## src/rtl/pwm_time_base.sv

```systemverilog
// Timer time base: prescaler, up/down/center-aligned auto-reload counter, update events
// and UEV-loaded shadow registers feeding the downstream pwm_comparator stage.
module pwm_time_base #(
  parameter int CNT_WIDTH = 16,
  parameter int PSC_WIDTH = 16
) (
  input  logic                 clk_i,
  input  logic                 rst_i,
  input  logic                 en_i,
  input  logic [1:0]           mode_i,
  input  logic [PSC_WIDTH-1:0] psc_i,
  input  logic [CNT_WIDTH-1:0] arr_i,
  input  logic                 arpe_i,
  input  logic [CNT_WIDTH-1:0] cmp_start_i,
  input  logic [CNT_WIDTH-1:0] cmp_end_i,
  input  logic                 ug_i,
  output logic [CNT_WIDTH-1:0] cnt_o,
  output logic [CNT_WIDTH-1:0] cmp_start_o,
  output logic [CNT_WIDTH-1:0] cmp_end_o,
  output logic                 dir_o,
  output logic                 psc_tick_o,
  output logic                 uev_o,
  output logic                 ovf_o,
  output logic                 unf_o
);

  typedef enum logic [1:0] {
    MODE_UP     = 2'b00,
    MODE_DOWN   = 2'b01,
    MODE_CENTER = 2'b10,
    MODE_UP_ALT = 2'b11
  } mode_t;

  localparam logic [CNT_WIDTH-1:0] CNT_ONE = CNT_WIDTH'(1);
  localparam logic [PSC_WIDTH-1:0] PSC_ONE = PSC_WIDTH'(1);

  logic [PSC_WIDTH-1:0] psc_cnt;
  logic [PSC_WIDTH-1:0] psc_shadow;
  logic [CNT_WIDTH-1:0] arr_shadow;
  mode_t                mode_shadow;

  logic                 tick;
  logic [PSC_WIDTH-1:0] psc_next;
  logic [CNT_WIDTH-1:0] arr_act;
  logic [CNT_WIDTH-1:0] cnt_next;
  logic                 dir_next;
  logic                 ovf_next;
  logic                 unf_next;
  logic                 uev_next;

  assign arr_act = arpe_i ? arr_shadow : arr_i;

  // Next-state for prescaler and counter; flags are evaluated with the
  // shadows currently in force, so a reload only affects the following tick.
  always_comb begin
    tick     = en_i && (psc_cnt == psc_shadow);
    psc_next = psc_cnt;
    cnt_next = cnt_o;
    dir_next = dir_o;
    ovf_next = 1'b0;
    unf_next = 1'b0;
    if (en_i) begin
      psc_next = tick ? '0 : psc_cnt + PSC_ONE;
    end
    if (tick) begin
      case (mode_shadow)
        MODE_DOWN: begin
          dir_next = 1'b1;
          if (cnt_o == '0) begin
            cnt_next = arr_act;
            unf_next = 1'b1;
          end else begin
            cnt_next = cnt_o - CNT_ONE;
          end
        end
        MODE_CENTER: begin
          if (arr_act == '0) begin
            cnt_next = '0;
            dir_next = 1'b0;
            ovf_next = 1'b1;
          end else if (!dir_o) begin
            if (cnt_o >= arr_act) begin
              dir_next = 1'b1;
              cnt_next = cnt_o - CNT_ONE;
              ovf_next = 1'b1;
            end else begin
              cnt_next = cnt_o + CNT_ONE;
            end
          end else if (cnt_o == '0) begin
            dir_next = 1'b0;
            cnt_next = cnt_o + CNT_ONE;
            unf_next = 1'b1;
          end else begin
            cnt_next = cnt_o - CNT_ONE;
          end
        end
        default: begin
          dir_next = 1'b0;
          if (cnt_o >= arr_act) begin
            cnt_next = '0;
            ovf_next = 1'b1;
          end else begin
            cnt_next = cnt_o + CNT_ONE;
          end
        end
      endcase
    end
    uev_next = ovf_next | unf_next;
  end

  always_ff @(posedge clk_i) begin
    if (rst_i) begin
      psc_cnt     <= '0;
      psc_shadow  <= '0;
      arr_shadow  <= '0;
      mode_shadow <= MODE_UP;
      cnt_o       <= '0;
      cmp_start_o <= '0;
      cmp_end_o   <= '0;
      dir_o       <= 1'b0;
      psc_tick_o  <= 1'b0;
      uev_o       <= 1'b0;
      ovf_o       <= 1'b0;
      unf_o       <= 1'b0;
    end else if (ug_i) begin
      // Software update: restart the period from scratch, dropping any tick.
      psc_cnt     <= '0;
      psc_shadow  <= psc_i;
      arr_shadow  <= arr_i;
      mode_shadow <= mode_t'(mode_i);
      cmp_start_o <= cmp_start_i;
      cmp_end_o   <= cmp_end_i;
      dir_o       <= 1'b0;
      cnt_o       <= (mode_t'(mode_i) == MODE_DOWN) ? arr_i : '0;
      psc_tick_o  <= 1'b0;
      uev_o       <= 1'b1;
      ovf_o       <= 1'b0;
      unf_o       <= 1'b0;
    end else begin
      psc_cnt    <= psc_next;
      cnt_o      <= cnt_next;
      dir_o      <= dir_next;
      psc_tick_o <= tick;
      uev_o      <= uev_next;
      ovf_o      <= ovf_next;
      unf_o      <= unf_next;
      if (uev_next) begin
        psc_shadow  <= psc_i;
        arr_shadow  <= arr_i;
        mode_shadow <= mode_t'(mode_i);
        cmp_start_o <= cmp_start_i;
        cmp_end_o   <= cmp_end_i;
      end
    end
  end

endmodule

```

## config.mk

```make
export PLATFORM = ihp-sg13g2
export DESIGN_NAME = pwm_time_base
export DESIGN_NICKNAME = d
export VERILOG_FILES = /design/src/rtl/pwm_time_base.sv
export SDC_FILE = /design/constraint.sdc
export NUM_CORES = 1
export LEC_CHECK = 0
export ABC_AREA = 1
export BUFFER_PORTS_ARGS = -buffer_cell sg13g2_buf_2
export CAP_MARGIN = 10
export CORE_MARGIN = 35
export CORE_UTILIZATION = 58
export DETAILED_ROUTE_END_ITERATION = 7
export PLACE_DENSITY = 0.83
export SLEW_MARGIN = 5
export SYNTH_ARGS = -nofsm -noshare
export SYNTH_HDL_FRONTEND = slang
export SYNTH_SLANG_ARGS = --single-unit
```

## constraint.sdc

```tcl
create_clock -name clk_i -period 3.09 [get_ports clk_i]
set_clock_uncertainty 0.15 [all_clocks]
set_input_delay 0.618 -clock clk_i [delete_from_list [all_inputs] [get_ports clk_i]]
set_output_delay 0.618 -clock clk_i [all_outputs]
set_load 0.02 [all_outputs]
```

==> flow_summary.json, run 1 <==
{
  "syn_to_final_growth_pct": 19.9,
  "cp.buffers_inverters": 6,
  "synthDistinctLibCells": 30,
  "die_w_microns": 214,
  "run_status": "complete, but fails checks",
  "drc": 0,
  "route.final.wire_length_mm": 26.7,
  "post_dp_cell_area_sq_um": 13600,
  "drv_fanout": 1,
  "postRouteAntennaNets": 0,
  "cts_tree": "built",
  "die_area_sq_um": 45800,
  "antenna_found_initial": 0,
  "cp_top_family": "simple AND/OR/NAND/NOR gates",
  "cp-end-kind": "flop",
  "hp-class": "reg2reg",
  "p_leak_uw": 0.425,
  "slowest_stage": "nor4_1",
  "critPathMaxFanout": 8,
  "cp-start-kind": "primary input",
  "coreArea_sq_um": 20100,
  "diodes": 0,
  "r2r-end": "psc_shadow[9]",
  "r2r_start": "cnt_o[0]",
  "setup_viol": 0,
  "criticalPathCategory": "in2reg",
  "ir_drop_mv": 8.77,
  "via_count": 6083,
  "clk_latency_ns": 0.30,
  "post_cts_resized": 0,
  "final_nets": 1191,
  "drtIter0Drc": 346,
  "instances_no_fill": 1127,
  "cp_cell_sequence": "buf_2 -> buf_1 -> nand2_1 -> o21ai_1 -> inv_1 -> nand2_1 -> nand4_1 -> nor4_1 -> nand2_1 -> nand2_1 -> nand2_1 -> nand2_1 -> nand2_1 -> o21ai_1 -> nand2_1 -> nand2_2 -> buf_2 -> buf_2 -> buf_1 -> nor2_1 -> nor3_1",
  "ios": 124,
  "worst_ep_arrival_time_ns": 2.73,
  "syn_avg_cell_area_sq_um": 14.0,
  "ff2ff_path_depth": 16,
  "port-buffer-count": 123,
  "tns_ns": 0,
  "grt_pass1_wl_mm": 40.7,
  "crit_start": "arpe_i",
  "syn_inst": 858,
  "worst_pin_slew_ns": 0.399,
  "synth_seq_cells": 103,
  "cts_buffer_depth": 2,
  "grt_max_degree": 17,
  "numClockSinks": 103,
  "drive_gt1_frac": 0.201,
  "die_height_microns": 214,
  "hold_viol": 0,
  "dr.pass1.iters": 4,
  "crit_path_frequent_cell": "nand2_1",
  "wl_metal4_microns": 779,
  "failed_checks": "fanout limit",
  "postCtsSetupBuffers": 0,
  "post-dp-hpwl_mm": 22.0,
  "critPathRequiredTime_ns": 3.11,
  "cap_violations": 0,
  "cts_buffers": 17,
  "cts-root-buf": "buf_8",
  "rrSetupSlack_ns": 0.46,
  "cts.hold.buffers_added": 0,
  "grt_pass1_vias": 6254,
  "cp_slowest_stage_delay_ns": 0.18,
  "power_density_nw_per_um2": 239,
  "path_depth": 21,
  "placedCellCount": 1101,
  "slew_headroom": 0.841,
  "via_per_inst": 5.40,
  "ys.flop_type": "dfrbpq_1",
  "yosys_warnings": 1,
  "syn_area_sq_um": 12000,
  "drv_slew": 0,
  "hold_depth": 2,
  "ys_seq_area_frac": 0.420,
  "finalCritPeriodShare": 0.875,
  "start_util": 0.599,
  "fin_area_sq_um": 14400,
  "setup.worst_path.end": "psc_shadow[9]",
  "post_drt_wl_per_cell_microns": 23.7,
  "htreeDepth": 4,
  "track_usage": 0.0776,
  "fin_crit_ns": 2.70,
  "gr-total-overflow": 0,
  "clk_pin_slew_ns": 0.03,
  "rows": 37,
  "rsz0062_at_grt": "no",
  "fmax_mhz": 370,
  "gp_congestion": 0.543,
  "taps": 0,
  "wl_metal2_mm": 13.7,
  "metal3_length_mm": 12.2
}
==> sequential cells by signal, summed over array words and instances (netlist names) <==
register     cells
psc_cnt         16
cmp_start_o     16
uev_o            1
unf_o            1
dir_o            1
ovf_o            1
arr_shadow      16
psc_shadow      16
mode_shadow      2
psc_tick_o       1
cmp_end_o       16
cnt_o           16
==> cell usage after synthesis (all sizes together) (4+ instances only) <==
library cell / number / area, sq um
nor4: 11 / 131
and2: 4 / 36.3
nand3: 16 / 145
a22oi: 7 / 75.9
nand2: 136 / 994
o21ai: 55 / 499
nor2b: 12 / 109
nand4: 15 / 163
nand2b: 13 / 118
nor2: 188 / 1480
dfrbpq: 103 / 5050
inv: 83 / 464
nor3: 95 / 1180
a21oi: 43 / 390
buf: 45 / 740
xnor2: 24 / 348
==> layout make-up <==
cell class / count / area (sq um)
sequential: 103 / 5050
inverter: 83 / 464
clock inverter: 9 / 49.0
fill: 1010 / 5650
clock buffer: 17 / 749
multi-input combinational: 626 / 5770
tie: 103 / 748
timing repair buffer: 186 / 1600
==> metal layers <==
layer   global-route usage  part of all wire  vias up
Metal1                   -                 -     3286
Metal2               0.185              0.51     2651
Metal3               0.131              0.46      140
Metal4                   0             0.029        6
Metal5                   0            0.0015        -
==> worst reg2reg max path: cells and delay by family (launching register included) <==
kind	cells	stage delay, ns
buffers and inverters	3	0.43
flip-flops	1	0.22
AND/OR/NAND/NOR	13	1.72
==> per-stage QoR <==
stage | util | setup WS (ns) | hold slack [ns] | total power, uW
after floorplan | - | 0.540 | 0.140 | 2180
after global placement | 0.679 | 0.191 | 0.157 | 2270
after detailed placement | 0.679 | 0.122 | 0.161 | 2280
after CTS | 0.719 | 0.395 | 0.171 | 3470
after global routing | 0.719 | 0.105 | 0.185 | 3560
final | 0.719 | 0.385 | 0.168 | 3450
==> power breakdown <==
group | switching, uW | internal, uW | total [uW]
sequential | 28.6 | 1870 | 1900
clock | 394 | 784 | 1180
combinational | 229 | 141 | 370
==> worst min-delay path by stage <==
stage	start	to
2_1_floorplan	arr_shadow[10]	arr_shadow[10]
3_3_place_gp	arr_shadow[11]	arr_shadow[11]
3_5_place_dp	arr_shadow[8]	arr_shadow[8]
4_1_cts	arr_shadow[10]	arr_shadow[10]
5_1_grt	arr_shadow[10]	arr_shadow[10]
6_report	arr_shadow[14]	arr_shadow[14]
==> logic make-up (layout without fill, tap and decap cells) <==
group / Yosys count / count (layout) / share of synthesized area
AO/OA/AOI/OAI: 109 / 109 / 0.0849
XOR/XNOR: 27 / 27 / 0.0326
buffers and inverters: 128 / 295 / 0.100
flip-flops: 103 / 103 / 0.420
other: 1 / 103 / 0.000604
AND/OR/NAND/NOR: 490 / 490 / 0.362
==> placed cells by master (no fill, tap or decap) <==
cell type / n
dfrbpq_1: 103
a21o_1: 1
nor4_2: 1
xnor2_1: 24
and2_1: 4
buf_2: 128
nor2_1: 157
buf_16: 16
buf_1: 57
o21ai_1: 55
inv_1: 89
nor3_2: 44
nor2b_1: 12
buf_8: 2
nand2_1: 134
tiehi: 103
a21oi_1: 43
nand2b_1: 13
inv_2: 1
nor3_1: 51
nand3_1: 16
a22oi_1: 7
nor4_1: 10
nor2_2: 31
xor2_1: 3
nand2_2: 2
a221oi_1: 3
nand4_1: 15
inv_4: 2
Power figures use the tool's default switching activity.
==> inputs of run 2 (changes only) <==
- ABC_AREA: 1 -> not set
- CORE_UTILIZATION: 58 -> 59
==> run 2 against run 1 <==
Effect of this change: the flow still finishes with violations (fanout limit); critical path type unchanged; cell area increased by 13%; cell count is 11% higher; global-route usage up 1.2 points; register-to-register slack gained 0.13 ns; combinational power rose by 72%; highest routed layer unchanged; clock power is essentially flat; sequential power hardly changed; first-iteration DRC count grew 51%; power increased by 8.6%; critical path depth is 9 lower; count of clock-buffer cells in the layout unchanged; die area up 8.5%.
==> flow_summary.json, run 2 <==
{
  "gp_congestion": 0.555,
  "via_count": 7883,
  "taps": 0,
  "die_area_sq_um": 49700,
  "dr.pass1.iters": 4,
  "fin_util": 0.726,
  "criticalPathCategory": "in2reg",
  "ir_drop_mv": 10.8,
  "synth_seq_cells": 103,
  "die_height_microns": 223,
  "via_per_inst": 6.30,
  "syn_inst": 988,
  "hp-class": "reg2reg",
  "final_nets": 1316,
  "drv_slew": 0,
  "wl_metal4_mm": 1.72,
  "yosys-top-cells-count": "o21ai_1, dfrbpq_1, nor2b_1",
  "grt_pass1_wl_mm": 51.5,
  "syn_area_sq_um": 13800,
  "grt_pass1_vias": 7806,
  "drtIter0Drc": 524,
  "p_leak_uw": 0.470,
  "die_w_microns": 223,
  "cts-root-buf": "buf_8",
  "slew_headroom": 0.834,
  "antenna_found_initial": 0,
  "post_cts_resized": 0,
  "final_common_cell": "o21ai_1",
  "track_usage": 0.0899,
  "wl_metal2_mm": 16.5,
  "synth.area.top_cells": "dfrbpq_1, o21ai_1, and3_1, nor2b_1, buf_1",
  "ys_seq_area_frac": 0.366,
  "critPathRequiredTime_ns": 3.11,
  "diodes": 0,
  "rsz0062_at_grt": "no",
  "drive_gt1_frac": 0.119,
  "synth_top_area_cell": "dfrbpq_1",
  "tns_ns": 0,
  "fin_area_sq_um": 16300,
  "start_util": 0.613,
  "hold_viol": 0,
  "drc": 0,
  "yosys_warnings": 1,
  "synthDistinctLibCells": 34,
  "numClockSinks": 103,
  "yosysMostFrequentCell": "o21ai_1",
  "cts_buffers": 17,
  "ios": 124,
  "gr-total-overflow": 0,
  "coreArea_sq_um": 22500,
  "run_status": "complete, but fails checks",
  "pre_cts_slack_ns": 0.168,
  "postCtsSetupBuffers": 0,
  "worst_pin_slew_ns": 0.416,
  "cp-end-kind": "flop",
  "fin_crit_ns": 2.70,
  "post_drt_wl_per_cell_microns": 27.0,
  "rows": 39,
  "route.final.wire_length_mm": 33.8,
  "cts_buffer_depth": 2,
  "syn_avg_cell_area_sq_um": 14.0,
  "postRouteAntennaNets": 0,
  "cp-start-kind": "primary input",
  "drv_fanout": 1,
  "clk_latency_ns": 0.30,
  "clk_pin_slew_ns": 0.03,
  "port-buffer-count": 123,
  "power_density_nw_per_um2": 229,
  "setup_viol": 0,
  "cts.hold.buffers_added": 0,
  "metal3_length_mm": 15.6,
  "cts_tree": "built",
  "post-dp-hpwl_mm": 26.9,
  "grt_max_degree": 17,
  "post_dp_cell_area_sq_um": 15500,
  "cap_violations": 0,
  "final_cell_mix": "o21ai_1, buf_2, buf_1",
  "ys.flop_type": "dfrbpq_1",
  "critPathMaxFanout": 8,
  "finalWorstSetupSlack_ns": 0.394,
  "failed_checks": "fanout limit",
  "worst_ep_arrival_time_ns": 2.71,
  "syn_to_final_growth_pct": 18.4,
  "synth_top_cell_area_share": 0.366,
  "htreeDepth": 4,
  "finalCritPeriodShare": 0.873,
  "fmax_mhz": 371
}
==> run 2: cell types whose count changed in the layout (fill, tap and decap cells not counted), sizes merged, moves of 18 or more <==
cell | previous run | this run
nand2 | 136 | 47
buf | 203 | 260
inv | 92 | 33
a221oi | 3 | 27
nor3 | 95 | 20
o21ai | 55 | 239
nor2b | 12 | 75
and2 | 4 | 22
nor2 | 188 | 52
and3 | 0 | 73
==> run 2: cells by family after synthesis <==
family / count (synthesis) / synth area share
other: 1 / 0.000526
DFF: 103 / 0.366
and+or+nand+nor: 374 / 0.265
muxes: 15 / 0.0197
xor gates and xnor gates: 42 / 0.0442
AOI/OAI and AO/OA: 322 / 0.224
buffers and inverters: 131 / 0.0810
==> run 2: worst max-delay path: stages <==
cell and delay, ns:
buf_2 0.10, buf_1 0.15, mux2_1 0.24, nor3_1 0.28, a21oi_1 0.18, a21o_1 0.23, a221oi_1 0.21, buf_2 0.18
buf_2 0.15, buf_1 0.20, o21ai_1 0.12, o21ai_1 0.06
==> run 2: layout make-up <==
class	count	area [sq um]
sequential	103	5050
clock inverter	9	49.0
multi-input combinational	753	7630
tie	103	748
inverter	24	131
timing repair buffer	243	1990
clock buffer	17	749
fill	1113	6160
==> run 2: worst paths after layout <==
check	start	cells after the start	to	slack (ns)
max reg2reg	cnt_o[0]	10	cnt_o[6]	0.59
min reg2reg	psc_cnt[7]	2	psc_cnt[7]	0.21
max	arpe_i	12	cmp_start_o[5]	0.39
min	psc_cnt[7]	2	psc_cnt[7]	0.21
==> run 2: where the power goes <==
| group | switching (uW) | internal, uW |
|---|---|---|
| clock | 400 | 784 |
| combinational | 418 | 218 |
| sequential | 33.6 | 1890 |
==> run 2: per-stage QoR <==
| stage | hold WS, ns | total power, uW | cells |
|---|---|---|---|
| CTS | 0.209 | 3750 | 1252 |
| finish | 0.207 | 3750 | 1252 |
| detailed placement | 0.187 | 2560 | 1226 |
| floorplan | 0.165 | 2380 | 1090 |
| global route | 0.227 | 3880 | 1252 |
| global placement | 0.181 | 2550 | 1226 |
==> run 2: routing by layer <==
layer / global-route usage / part of all wire / vias to the layer above
Metal5: 0 / 0.0016 / -
Metal4: 0.00247 / 0.051 / 9
Metal3: 0.150 / 0.46 / 337
Metal2: 0.213 / 0.49 / 3556
Metal1: - / - / 3981
==> inputs of run 3 (changes only) <==
- RECOVER_POWER: not set -> 50
==> run 3 against run 2 <==
Effect of this change: the run still ends with fanout limit unresolved; worst hold slack about the same; first-iteration DRC count decreased by 8.4%; global-route usage unchanged; sequential share of layout area rose by 0.19 points; cell count unchanged; utilization fell by 0.44 points; via count fell by 0.20%; sequential cell count is the same; combinational power down 1%; largest cell class unchanged.
==> flow_summary.json, run 3 (same netlist as run 2, synthesis figures left out) <==
{
  "run_status": "complete, but fails checks",
  "failed_checks": "fanout limit",
  "whs_ns": 0.207,
  "dr.pass1.iters": 5,
  "critPathMaxFanout": 8,
  "post-dp-hpwl_mm": 26.9,
  "ios": 124,
  "fin_crit_ns": 2.76,
  "antenna_found_initial": 0,
  "final_cell_mix": "o21ai_1, buf_1, dfrbpq_1, tiehi, nor2b_1",
  "ir_drop_mv": 10.7,
  "coreArea_sq_um": 22500,
  "post_drt_wl_per_cell_microns": 27.0,
  "hold_viol": 0,
  "die_w_microns": 223,
  "cp-start-kind": "primary input",
  "holdPathEnd": "psc_cnt[7]",
  "htreeDepth": 4,
  "start_util": 0.613,
  "clk_latency_ns": 0.30,
  "cts_buffers": 17,
  "via_per_inst": 6.28,
  "slowest_stage": "nor3_1",
  "final_nets": 1316,
  "setup_viol": 0,
  "tns_ns": 0,
  "post_cts_resized": 0,
  "fmax_mhz": 363,
  "worst_ep_arrival_time_ns": 2.78,
  "track_usage": 0.0899,
  "n_fill_cell": 1133,
  "hp-class": "reg2reg",
  "die_height_microns": 223,
  "postCtsSetupBuffers": 0,
  "r2r-end": "cnt_o[6]",
  "grt_max_degree": 17,
  "ff2ff_path_depth": 10,
  "drc": 0,
  "gr-total-overflow": 0,
  "grt_pass1_vias": 7806,
  "p_leak_uw": 0.469,
  "cp.buffers_inverters": 5,
  "drtIter0Drc": 480,
  "rsz0062_at_grt": "no",
  "cts-root-buf": "buf_8",
  "cts_tree": "built",
  "cts.hold.buffers_added": 0,
  "cap_violations": 0,
  "r2r_start": "cnt_o[0]",
  "rrSetupSlack_ns": 0.58,
  "taps": 0,
  "hold_depth": 2,
  "cts_buffer_depth": 2,
  "cp_cell_sequence": "buf_1 -> buf_1 -> mux2_1 -> nor3_1 -> a21oi_1 -> a21o_1 -> a221oi_1 -> buf_2 -> buf_2 -> buf_1 -> o21ai_1 -> o21ai_1",
  "criticalPathCategory": "in2reg",
  "numClockSinks": 103,
  "syn_to_final_growth_pct": 17.7,
  "critPathRequiredTime_ns": 3.11,
  "drive_gt1_frac": 0.0751,
  "rows": 39,
  "regArea_sq_um": 5050,
  "cp-end-kind": "flop",
  "cp_top_family": "buffers and inverters",
  "clk_pin_slew_ns": 0.03,
  "finalCritPeriodShare": 0.893,
  "postRouteAntennaNets": 0,
  "grt_pass1_wl_mm": 51.5,
  "worst_pin_slew_ns": 0.416,
  "die_area_sq_um": 49700,
  "drv_fanout": 1,
  "slew_headroom": 0.834,
  "final_common_cell": "o21ai_1",
  "power_density_nw_per_um2": 230,
  "worstHoldStart": "psc_cnt[7]",
  "cp_slowest_stage_delay_ns": 0.28,
  "route.final.wire_length_mm": 33.8,
  "drv_slew": 0,
  "port-buffer-count": 123,
  "gp_congestion": 0.555,
  "diodes": 0,
  "crit_path_frequent_cell": "buf_1",
  "via_count": 7867,
  "multi_input_area_sq_um": 7630
}
## run 3: changes by cell type in the layout (fill, tap and decap cells not counted)
| cell | delta |
|---|---|
| buf_2 | -55 |
| buf_1 | +55 |
## run 3: report_power, final
group          total (uW)  internal [uW]  switching [uW]
Sequential           1930           1890            33.2
Clock                1180            784             400
Combinational         627            210             417
Total                3740           2890             850
## run 3: cell type report
class,instances,share of cell area
Clock inverter,9,0.00302
Timing Repair Buffer,243,0.117
Sequential cell,103,0.311
Inverter,24,0.00804
Clock buffer,17,0.0461
Multi-Input combinational cell,753,0.470
Tie cell,103,0.0460
## run 3: worst max-delay path by stage
| stage | from | end | depth (start not counted) |
|---|---|---|---|
| after detailed placement | arpe_i | cmp_end_o[9] | 12 |
| after global routing | arpe_i | cmp_start_o[5] | 12 |
| after CTS | arpe_i | cmp_start_o[5] | 12 |
| final | arpe_i | cmp_start_o[5] | 12 |
| after floorplan | arpe_i | arr_shadow[0] | 15 |
| after global placement | arpe_i | cmp_start_o[12] | 14 |
## run 3: stage by stage
stage	setup WS [ns]	cells	total power (uW)	area, sq um	utilization
finish	0.332	1252	3740	16200	0.722
global route	0.242	1252	3870	16200	0.722
CTS	0.481	1252	3750	16300	0.726
detailed placement	0.168	1226	2560	15500	0.691
global placement	0.304	1226	2550	15500	0.691
floorplan	0.686	1090	2380	14500	-
## run 3: worst reg2reg max path: stages, from the launching register on
cell	delay, ns
dfrbpq_1	0.24
or4_1	0.33
nor4_2	0.34
nand4_1	0.42
nor2_2	0.25
buf_1	0.20
a21oi_1	0.13
and2_1	0.11
o21ai_1	0.04
a221oi_1	0.06
nor4_1	0.11
## run 3: metal layers
metal	vias to the layer above	wire length [microns]	track usage
Metal1	3978	-	-
Metal2	3556	16500	0.213
Metal3	313	15500	0.150
Metal4	20	1660	0.00247
Metal5	-	137	0
